File: src/rtl/ntt_out_collector.sv
// Collects NTT output coefficients into {odd, even} 32-bit words through a small FWFT FIFO,
// and keeps a per-frame mod-Q checksum plus an out-of-range flag.
module ntt_out_collector #(
  parameter int N_COEF     = 128,
  parameter int Q          = 12289,
  parameter int FIFO_DEPTH = 4
) (
  input  logic        clk,
  input  logic        rst_n,
  input  logic        in_valid,
  input  logic [15:0] in_data,
  input  logic        out_ready,
  output logic        out_valid,
  output logic [31:0] out_data,
  output logic        frame_done,
  output logic [13:0] frame_sum,
  output logic        frame_err,
  output logic        overflow
);

  localparam int IW = $clog2(N_COEF);
  localparam int PW = (FIFO_DEPTH > 1) ? $clog2(FIFO_DEPTH) : 1;
  localparam int CW = $clog2(FIFO_DEPTH + 1);
  localparam logic [IW-1:0] LAST_IDX = IW'(N_COEF - 1);
  localparam logic [PW-1:0] LAST_PTR = PW'(FIFO_DEPTH - 1);
  localparam logic [CW-1:0] FULL_CNT = CW'(FIFO_DEPTH);
  localparam logic [15:0]   Q_IN     = 16'(Q);
  localparam logic [14:0]   Q_SUM    = 15'(Q);

  // Handshake: in_valid is never stalled; an output word moves when out_valid && out_ready
  // at a rising edge, and out_data is held while out_valid=1 and out_ready=0.
  typedef enum logic [1:0] {IDLE, COLLECT, DONE} state_t;

  state_t          state, state_next;
  logic [IW-1:0]   idx;
  logic [15:0]     even_q;
  logic [13:0]     acc, acc_base, acc_next;
  logic            err, err_base, err_next;
  logic [14:0]     sum_wide;
  logic            coef_bad, last_coef, push, pop, full, push_ok;
  logic [31:0]     mem [FIFO_DEPTH];
  logic [PW-1:0]   wr_ptr, rd_ptr;
  logic [CW-1:0]   count;

  assign coef_bad   = in_data >= Q_IN;
  assign last_coef  = in_valid && (idx == LAST_IDX);
  assign push       = in_valid && idx[0];
  assign full       = (count == FULL_CNT);
  assign out_valid  = (count != '0);
  assign pop        = out_valid && out_ready;
  // A pop on the same edge frees the slot, so a full FIFO can still take the word.
  assign push_ok    = push && (!full || pop);
  assign out_data   = out_valid ? mem[rd_ptr] : '0;
  assign frame_done = (state == DONE);

  // The DONE cycle starts a fresh frame, so a coefficient arriving there accumulates from zero.
  always_comb begin
    acc_base = (state == DONE) ? '0 : acc;
    err_base = (state == DONE) ? 1'b0 : err;
    sum_wide = {1'b0, acc_base} + (coef_bad ? 15'd0 : in_data[14:0]);
    acc_next = acc_base;
    err_next = err_base;
    if (in_valid) begin
      err_next = err_base | coef_bad;
      acc_next = (sum_wide >= Q_SUM) ? 14'(sum_wide - Q_SUM) : sum_wide[13:0];
    end
  end

  always_comb begin
    state_next = state;
    case (state)
      IDLE:    if (in_valid) state_next = COLLECT;
      COLLECT: if (last_coef) state_next = DONE;
      DONE:    state_next = in_valid ? COLLECT : IDLE;
      default: state_next = IDLE;
    endcase
  end

  always_ff @(posedge clk or negedge rst_n) begin
    if (!rst_n) begin
      state     <= IDLE;
      idx       <= '0;
      even_q    <= '0;
      acc       <= '0;
      err       <= 1'b0;
      frame_sum <= '0;
      frame_err <= 1'b0;
    end else begin
      state <= state_next;
      acc   <= acc_next;
      err   <= err_next;
      if (in_valid) begin
        idx <= last_coef ? '0 : idx + 1'b1;
        if (!idx[0]) even_q <= in_data;
      end
      if (state == DONE) begin
        frame_sum <= acc;
        frame_err <= err;
      end
    end
  end

  always_ff @(posedge clk) begin
    if (push_ok) mem[wr_ptr] <= {in_data, even_q};
  end

  always_ff @(posedge clk or negedge rst_n) begin
    if (!rst_n) begin
      wr_ptr   <= '0;
      rd_ptr   <= '0;
      count    <= '0;
      overflow <= 1'b0;
    end else begin
      if (push_ok) wr_ptr <= (wr_ptr == LAST_PTR) ? '0 : wr_ptr + 1'b1;
      if (pop)     rd_ptr <= (rd_ptr == LAST_PTR) ? '0 : rd_ptr + 1'b1;
      case ({push_ok, pop})
        2'b10:   count <= count + 1'b1;
        2'b01:   count <= count - 1'b1;
        default: count <= count;
      endcase
      if (push && full && !pop) overflow <= 1'b1;
    end
  end

endmodule
File: config.mk
export PLATFORM = ihp-sg13g2
export DESIGN_NAME = ntt_out_collector
export DESIGN_NICKNAME = d
export VERILOG_FILES = /design/src/rtl/ntt_out_collector.sv
export SDC_FILE = /design/constraint.sdc
export NUM_CORES = 1
export LEC_CHECK = 0
export BUFFER_PORTS_ARGS = -buffer_cell sg13g2_buf_4
export CORE_MARGIN = 20
export CORE_UTILIZATION = 40
export DETAILED_ROUTE_END_ITERATION = 10
export GPL_ROUTABILITY_DRIVEN = 0
export SETUP_SLACK_MARGIN = 0.05
export SLEW_MARGIN = 15
export SYNTH_ARGS = -nofsm -noshare
export SYNTH_HDL_FRONTEND = slang
export SYNTH_SLANG_ARGS = --single-unit
File: constraint.sdc
create_clock -name clk -period 2.49 [get_ports clk]
set_input_delay 0.1245 -clock clk [delete_from_list [all_inputs] [get_ports clk]]
set_output_delay 0.1245 -clock clk [all_outputs]
set_load 0.03 [all_outputs]
### Yosys cells after proc, flatten, opt, wreduce, memory -nomap -nowiden

Memory sizes are Yosys's and may differ from the RTL's.
Cells that the tools add are included.

| word-level totals | value |
|---|---|
| bits in latches | 0 |
| output and inout bits | 50 |
| register bits | 63 |
| bits in writable memories | 128 |
| memories kept | 1 |
| bits in read-only memories | 0 |
| logic and storage cells | 64 |
| input bits | 20 |

| cells by class | value |
|---|---|
| multiplexer cells | 17 |
| magnitude comparators | 2 |
| multiply operators | 0 |
| bitwise gates (word level) | 2 |
| equal/unequal tests | 10 |
| divide/modulo/power cells | 0 |
| shift operators | 0 |
| reductions and logical operators | 14 |
| $add $sub $neg | 7 |

Memories:

| memory | depth | bits a word | rd ports | clocked after Yosys merged registers in | write ports | line | RTL |
|---|---|---|---|---|---|---|---|
| mem | 4 | 32 | 1 | 0 | 1 | 41 | `logic [31:0] mem [FIFO_DEPTH];` |

Operators with widths:

| operator | number |
|---|---|
| $mux 14 | 3 |
| $mux 32 | 1 |
| $ge 16x14->1 const B | 1 |
| $add 14x15->15 | 1 |
| $ge 15x14->1 const B | 1 |
| $mux 15 | 1 |
| $sub 14x14->14 const B | 1 |
| $eq 2x2->1 const B | 4 |
| $mux 2 | 4 |
| $add 7x1->7 const B | 1 |
| $eq 7x7->1 const B | 1 |
| $mux 7 | 1 |
| $logic_and 1x1->1 | 6 |
| $pmux 2 s3 | 1 |
| $pmux 3 s2 | 1 |
| $mux 1 | 5 |
| $add 2x1->2 const B | 2 |
| $eq 2x1->1 const B | 2 |
| $ne 2x2->1 const B | 2 |
| $reduce_and 2->1 | 2 |
| $add 3x1->3 const B | 1 |
| $eq 3x3->1 const B | 1 |
| $reduce_bool 3->1 | 1 |
| $sub 3x1->3 const B | 1 |
| other kinds (6) | 7 |

### Depth between registers and ports, before layout

Gate-level depths: netlist (run 1).

| logic depth | value |
|---|---|
| word-level depth | 6 |
| mapped depth | 17 |
| mapped depth without buffers | 12 |

### Least setup slack after synthesis (run 1)

Ideal clock, no wire load.

| timing | value |
|---|---|
| kind | register to register |
| start | register acc[1] |
| end | register acc[0] |
| cell stages (with the launch flop) | 17 |
| path buffers | 5 |
| arrival time | 1.987 ns |
| setup time | 0.124 ns |
| setup slack | 0.379 ns |
| period minus slack after synthesis | 2.111 ns |
| required time | 2.366 ns |
| cells stage by stage | dfrbpq_1 > buf_8 > a22oi_1 > buf_2 > nor2_2 > nand3_1 > buf_2 > a21o_1 > a221oi_1 > buf_4 > or4_1 > and4_1 > nor4_2 > a221oi_1 > buf_8 > mux2_1 > xor2_1 |

| on the way | value |
|---|---|
| cells in the longest elaborated chain, start to end | 5 |

Ends and longest elaborated chain:

| item | line | RTL |
|---|---|---|
| start: declaration | 37 | `logic [13:0] acc, acc_base, acc_next;` |
| start signal: assignment | 90 | `acc <= acc_next;` |
| $mux 14 | 58 | `acc_base = (state == DONE) ? '0 : acc;` |
| $add 14x15->15 | 60 | `sum_wide = {1'b0, acc_base} + (coef_bad ? 15'd0 : in_data[14:0]);` |
| $ge 15x14->1 | 65 | `acc_next = (sum_wide >= Q_SUM) ? 14'(sum_wide - Q_SUM) : sum_wide[13:0];` |
| $mux 14 | 65 |  |
| $mux 14 | 63 | `if (in_valid) begin` |
| net acc_next[0] | 37 |  |

The timed path passes the listed nets, and every way through them passes these cells.
A chain may end at the register's enable or synchronous reset.

### Final worst setup path (run 1)

| timing | value |
|---|---|
| start | input port in_data[12] |
| end | register acc[9] |

| on the way | value |
|---|---|
| cells in the longest elaborated chain, start to end | 6 |
| elaborated cells on any way between the ends | 7 |
| classes of those cells | add/sub (2); order compare (2); mux (3) |

Ends and longest elaborated chain:

| item | line | RTL |
|---|---|---|
| start: declaration | 11 | `input logic [15:0] in_data,` |
| $ge 16x14->1 | 45 | `assign coef_bad = in_data >= Q_IN;` |
| $mux 15 * | 60 |  |
| $add 14x15->15 * | 60 |  |
| $sub 14x14->14 or $ge 15x14->1 (tied branches) | 65 |  |
| $mux 14 * | 65 |  |
| $mux 14 * | 63 |  |
| net acc_next[9] | 37 |  |

Mark *: on every way through the listed nets, which the timed path passes. The rest lies on a longest branch.

==> results.yml, run 1 <==
critical_path:
  crit_arrival_ns: 2.57
  critPathCapture: "acc[9]"
  critPathKind: "in2reg"
  rr_endpoint: "acc[9]"
  end_kind: "register"
  cp-startpoint: "in_data[12]"
  timing.rr.start: "acc[2]"
  r2r_cells: 14
  path_max_fanout: 8
  ff2ff_setup_slack_ns: 0.19
  worst_ep_required_time_ns: 2.73
  critPathLaunchType: "input pin"
final_layout:
  syn_to_final_growth_pct: 18.4
  fin_area_sq_um: 22800
  layout_commonest_cell: "dfrbpq_1"
  layout-drive-gt1-share_pct: 12.9
  nets: 1301
  final_cell_mix: "dfrbpq_1 (191), mux2_1 (136), tiehi (128)"
  n_antenna_cell: 0
  fillers: 2632
clocking:
  clk_latency_ns: 0.38
  clkSinkCount: 191
  cts_buffer_depth: 3
  cts_buffers: 49
  cts_tree: "done"
  ctsRootBufferMaster: "buf_8"
  cts.clk_slew.worst_paths_ns: 0.03
  htree_levels: 5
timing:
  rsz0062_at_grt: "no"
  worst_pin_slew_ns: 0.458
  drv_fanout: 1
  max_freq_mhz: 429
  finalHoldViolations: 0
  fin_crit_sh_pct: 93.5
  relSlewSlack_pct: 81.7
  clock_skew_ns: 0.0134
  timing.hold.ws_ns: 0.0643
  finalCriticalPeriod_ns: 2.33
  setup-violations-final: 0
  setup_tns_ns: 0
  drv_slew: 0
run:
  drv_cap: 0
synthesis:
  synth_cells: 986
  ys_types: 39
  ys_seq_area_share_pct: 48.7
  postSynthAreaPerCell_sq_um: 19.5
  ys.flop_type: "dfrbpq_1"
  syn_area_sq_um: 19200
  ys_seq_elements: 191
  synth-warning-count: 1
floorplanning:
  die_area_sq_um: 67200
  ios: 70
  core_region_area_sq_um: 47200
  rows: 57
  tap_cells: 0
  die_y_um: 259
  start_util_pct: 40.8
  die_x_um: 259
detailed_routing:
  drc: 0
  vias: 7795
  totalWireLength_um: 35400
  drt-initial-drc-count: 326
  postRouteAntennaNets: 0
  drt-vias-per-instance: 6.09
  wl_per_cell_um: 27.6
  detail_route.first_pass.iterations: 4
run_status:
  status: "finished, violations left"
  violations: "fanout limit"
placed_design:
  place_area_sq_um: 21000
  hpwl_um: 27100
  port_buffers: 69
worst_hold_path:
  hp-class: "in2reg"
  hold_depth: 4
power:
  p_per_area_nw_per_um2: 593
  leakage_nw: 1690
  finalPower_w: 0.0135
  irDropWorstVdd_uv: 12700
grt:
  grt_usage_pct: 6.89
  grt_start_max_net_pins: 17
  antenna_found_initial: 0
  grt_pass1_wl_um: 55300
  grt.overflow.total: 0
  grt_pass1_vias: 8345
[metal layers]
metal	up-vias	wire length [um]	GRT usage [%]	part of all wire [%]
Metal1	4122	-	-	-
Metal2	3543	18700	16.5	53
Metal3	126	16000	11.4	45
Metal4	4	735	0.179	2.1
Metal5	-	5	0	0.014
[cell type report]
class	count	area (sq um)	share of cell area [%]
clock buffer	49	1500	6.61
clock inverter	1	5.44	0.0239
tie	128	929	4.08
timing repair buffer	212	2160	9.51
sequential	191	9360	41.1
multi-input combinational	676	8680	38.1
inverter	23	129	0.566
[per-stage QoR]
stage	cells	setup WS [ns]	util (%)
finish	1280	0.161	48.3
global route	1280	0.0131	48.3
CTS	1269	0.0648	48.0
detailed placement	1211	0.0262	44.5
global placement	1211	0.0634	44.5
floorplan	1113	0.379	-
[sequential cells by signal (all words and copies together), names as in the netlist]
register,cells
frame_sum,14
frame_err,1
wr_ptr,2
mem,128
count,3
overflow,1
rd_ptr,2
acc,14
idx,7
err,1
even_q,16
state,2
[kinds of logic (layout without fill, tap and decap cells)]
| logic type | after synthesis | count (layout) | share of synthesized area [%] |
|---|---|---|---|
| buffers and inverters | 118 | 285 | 6.37 |
| AND/OR/NAND/NOR | 339 | 339 | 16.1 |
| multiplexers | 168 | 168 | 19.2 |
| flip-flops | 191 | 191 | 48.7 |
| XOR/XNOR | 35 | 35 | 2.64 |
| other | 1 | 128 | 0.0377 |
| AO/OA/AOI/OAI | 134 | 134 | 7.07 |
[worst min path at each step]
stage | from | endpoint | slack, ns
after global routing | in_data[0] | acc[0] | 0.05
after global placement | mem[2][28] | mem[2][28] | 0.27
final | in_data[0] | acc[0] | 0.06
after detailed placement | idx[5] | idx[5] | 0.28
after floorplan | rst_n | acc[0] | 0.22
after CTS | in_data[0] | acc[0] | 0.04
[report_power, final]
part           internal [W]  switching [W]
sequential          0.00594       0.000593
combinational       0.00224        0.00186
clock               0.00191       0.000962
[synthesized netlist by cell type, types with 3 or more instances]
cell,count,area share [%]
nand4_1,16,0.91
a21oi_1,31,1.5
buf_8,13,1.6
nand2b_1,21,0.99
a221oi_1,9,0.68
nor2_2,5,0.28
and3_1,5,0.33
and2_1,47,2.2
inv_1,22,0.62
buf_1,58,2.2
nor3_2,3,0.25
buf_2,13,0.61
buf_16,3,0.71
buf_4,8,0.60
or2_1,6,0.28
dfrbpq_1,191,49
nor4_1,12,0.68
nor2b_1,3,0.14
nand2_2,3,0.17
nor2_1,41,1.5
mux2_1,136,13
nand2_1,90,3.4
o21ai_1,63,3.0
and4_1,5,0.38
or3_1,8,0.53
a21o_1,18,1.2
xor2_1,11,0.83
nand3_1,45,2.1
mux4_1,32,6.3
nand3b_1,5,0.33
xnor2_1,24,1.8
or4_1,3,0.23
nor3_1,16,0.75
a22oi_1,11,0.62
nor4_2,4,0.45
[critical path: stages]
cell and delay, ns:
dlygate4sd3_1 0.38, buf_4 0.10, and2_2 0.14, nor2_2 0.10, buf_1 0.20, and2_1 0.15, o21ai_1 0.06, a221oi_1 0.10
buf_2 0.14, buf_1 0.10, nand3_1 0.09, and4_1 0.15, nor4_2 0.15, a221oi_1 0.14, buf_1 0.12, buf_2 0.11
a21o_1 0.12, a22oi_1 0.08
[what timing repair did]
action                                  4_1_cts  5_1_grt
endpoints found under the setup margin        0       13
setup buffers                                 0       11
gates resized for setup                       0       11
hold buffers                                  8        0
endpoints found under the hold margin        17        0
(Power assumes the default switching activity.)
==> inputs of run 2 (changes only) <==
==> constraint.sdc (replaced) <==
create_clock -name clk -period 2.49 [get_ports clk]
set_input_delay 0 -clock clk [delete_from_list [all_inputs] [get_ports clk]]
set_output_delay 0 -clock clk [all_outputs]
set_load 0.03 [all_outputs]
==> run 2 against run 1 <==
Effect of this change: the run still ends with fanout limit unresolved; critical path type unchanged; clock skew is 0.0068 ns lower; combinational power hardly changed; non-clock buffer count stayed put; setup slack better by 0.026 ns; via count hardly changed.
==> results.yml, run 2 (synthesis gave the netlist of run 1 again) <==
run_status:
  status: "finished, violations left"
  violations: "fanout limit"
timing:
  finalCriticalPeriod_ns: 2.30
  worst_pin_slew_ns: 0.579
  max_freq_mhz: 434
  setup-violations-final: 0
  rsz0062_at_grt: "no"
  setup_tns_ns: 0
  finalHoldViolations: 0
  relSlewSlack_pct: 76.9
  fin_crit_sh_pct: 92.5
  drv_slew: 0
  drv_fanout: 1
  clock_skew_ns: 0.00655
grt:
  grt.overflow.total: 0
  antenna_found_initial: 0
  grt_start_max_net_pins: 17
  grt_pass1_wl_um: 54900
  grt_usage_pct: 6.80
  grt_pass1_vias: 8288
critical_path:
  path_max_fanout: 8
  path_cells: "dlygate4sd3_1 -> buf_4 -> nor4_2 -> nand4_1 -> a21oi_2 -> buf_4 -> buf_2 -> and4_1 -> buf_1 -> o21ai_1 -> and4_2 -> nor4_2 -> a221oi_1 -> buf_8 -> buf_2 -> a21o_1 -> a22oi_1"
  critPathLaunchType: "input pin"
  cp_num_buf_inv: 7
  max_stage_delay_ns: 0.36
  path_depth: 17
  crit_family: "buffers and inverters"
  ff2ff_setup_slack_ns: 0.19
  r2r_cells: 16
  critPathKind: "in2reg"
  crit_arrival_ns: 2.55
  end_kind: "register"
  cpMaxStageDelayCell: "dlygate4sd3_1"
  worst_ep_required_time_ns: 2.73
final_layout:
  multiInputGateArea_sq_um: 8700
  n_antenna_cell: 0
  fillers: 2653
  layout_commonest_cell: "dfrbpq_1"
  final_util_pct: 48.5
  largest_reg_flops: 128
  regArea_sq_um: 9360
  syn_to_final_growth_pct: 19.0
  final_cell_mix: "dfrbpq_1 (191), mux2_1 (136), tiehi (128)"
  largest_registers: "mem x128, even_q x16"
  nets: 1301
  layout-drive-gt1-share_pct: 13.2
  largest-register: "mem"
clocking:
  clkSinkCount: 191
  cts_buffer_depth: 3
  cts.clk_slew.worst_paths_ns: 0.03
  cts_buffers: 49
  htree_levels: 5
  ctsRootBufferMaster: "buf_8"
  cts_tree: "done"
  clk_latency_ns: 0.37
floorplanning:
  tap_cells: 0
  die_area_sq_um: 67200
  ios: 70
  die_x_um: 259
  core_region_area_sq_um: 47200
  die_y_um: 259
  rows: 57
  start_util_pct: 40.8
detailed_routing:
  drt-vias-per-instance: 6.09
  drt-initial-drc-count: 307
  metal3_length_um: 16000
  drc: 0
  wl_metal4_um: 452
  vias: 7793
  detail_route.first_pass.iterations: 4
  metal2Wirelength_um: 18500
  postRouteAntennaNets: 0
  wl_per_cell_um: 27.3
  totalWireLength_um: 34900
power:
  finalPower_w: 0.0135
  intPower_w: 0.0101
  leakage_nw: 1680
  pwr-share-comb_pct: 30.4
  irDropWorstVdd_uv: 8590
  p_switching_w: 0.00340
  switching_share_pct: 25.2
  p_per_area_nw_per_um2: 589
  power.share.sequential_pct: 48.4
  p_clk_share_pct: 21.2
worst_hold_path:
  hold_depth: 3
  hp-class: "in2reg"
placed_design:
  port_buffers: 69
  hpwl_um: 26800
run:
  drv_cap: 0
run 2: final timing paths:
check,start,to
max reg2reg,state[0],acc[9]
min in group asynchronous,rst_n,frame_sum[2]
max,in_data[0],acc[9]
max in group asynchronous,rst_n,even_q[11]
min,in_data[10],mem[1][26]
min reg2reg,idx[6],idx[6]
run 2: area by class of cell:
type	instances	share of cell area, %
multi-input cells	676	38.0
inverters	23	0.555
clock inverters	1	0.0238
clock buffers	49	6.57
flip-flops and latches	191	40.9
tie cells	128	4.06
repair buffers	212	9.88
run 2: routing by layer:
layer	vias up	share of wire, %	GRT usage, %
Metal5	-	0	0
Metal4	0	1.3	0
Metal3	112	46	11.5
Metal2	3555	53	16.1
Metal1	4126	-	-
run 2: power by group through the flow:
stage	Sequential, W	Combinational [W]	Clock [W]
after CTS	0.00656	0.00414	0.00289
after detailed placement	0.00659	0.00409	0
after floorplan	0.00628	0.00315	0
after global placement	0.00657	0.00405	0
final	0.00654	0.00410	0.00285
after global routing	0.00668	0.00446	0.00302
run 2: timing repair:
| action | 4_1_cts | 5_1_grt |
|---|---|---|
| hold buffers | 15 | 0 |
| setup endpoints to repair | 11 | 13 |
| resized for setup | 2 | 16 |
| pin swaps | 2 | 9 |
| endpoints found under the hold margin | 61 | 0 |
| setup buffers | 1 | 9 |
run 2: metrics by stage:
stage	setup WS, ns	hold WS (ns)	instances	cell area [sq um]
final	0.187	0.0256	1280	22900
after global routing	0.0514	0.0245	1280	22900
after CTS	0.0539	0.00873	1271	22700
after detailed placement	-0.0143	0.178	1205	21000
after global placement	0.138	0.182	1205	21000
after floorplan	0.379	0.0970	1113	20200
run 2: tightest hold or removal path, delay by kind of cell:
| kind | cells | cell delay [ns] |
|---|---|---|
| buffers and inverters | 2 | 0.22 |
| muxes | 1 | 0.14 |
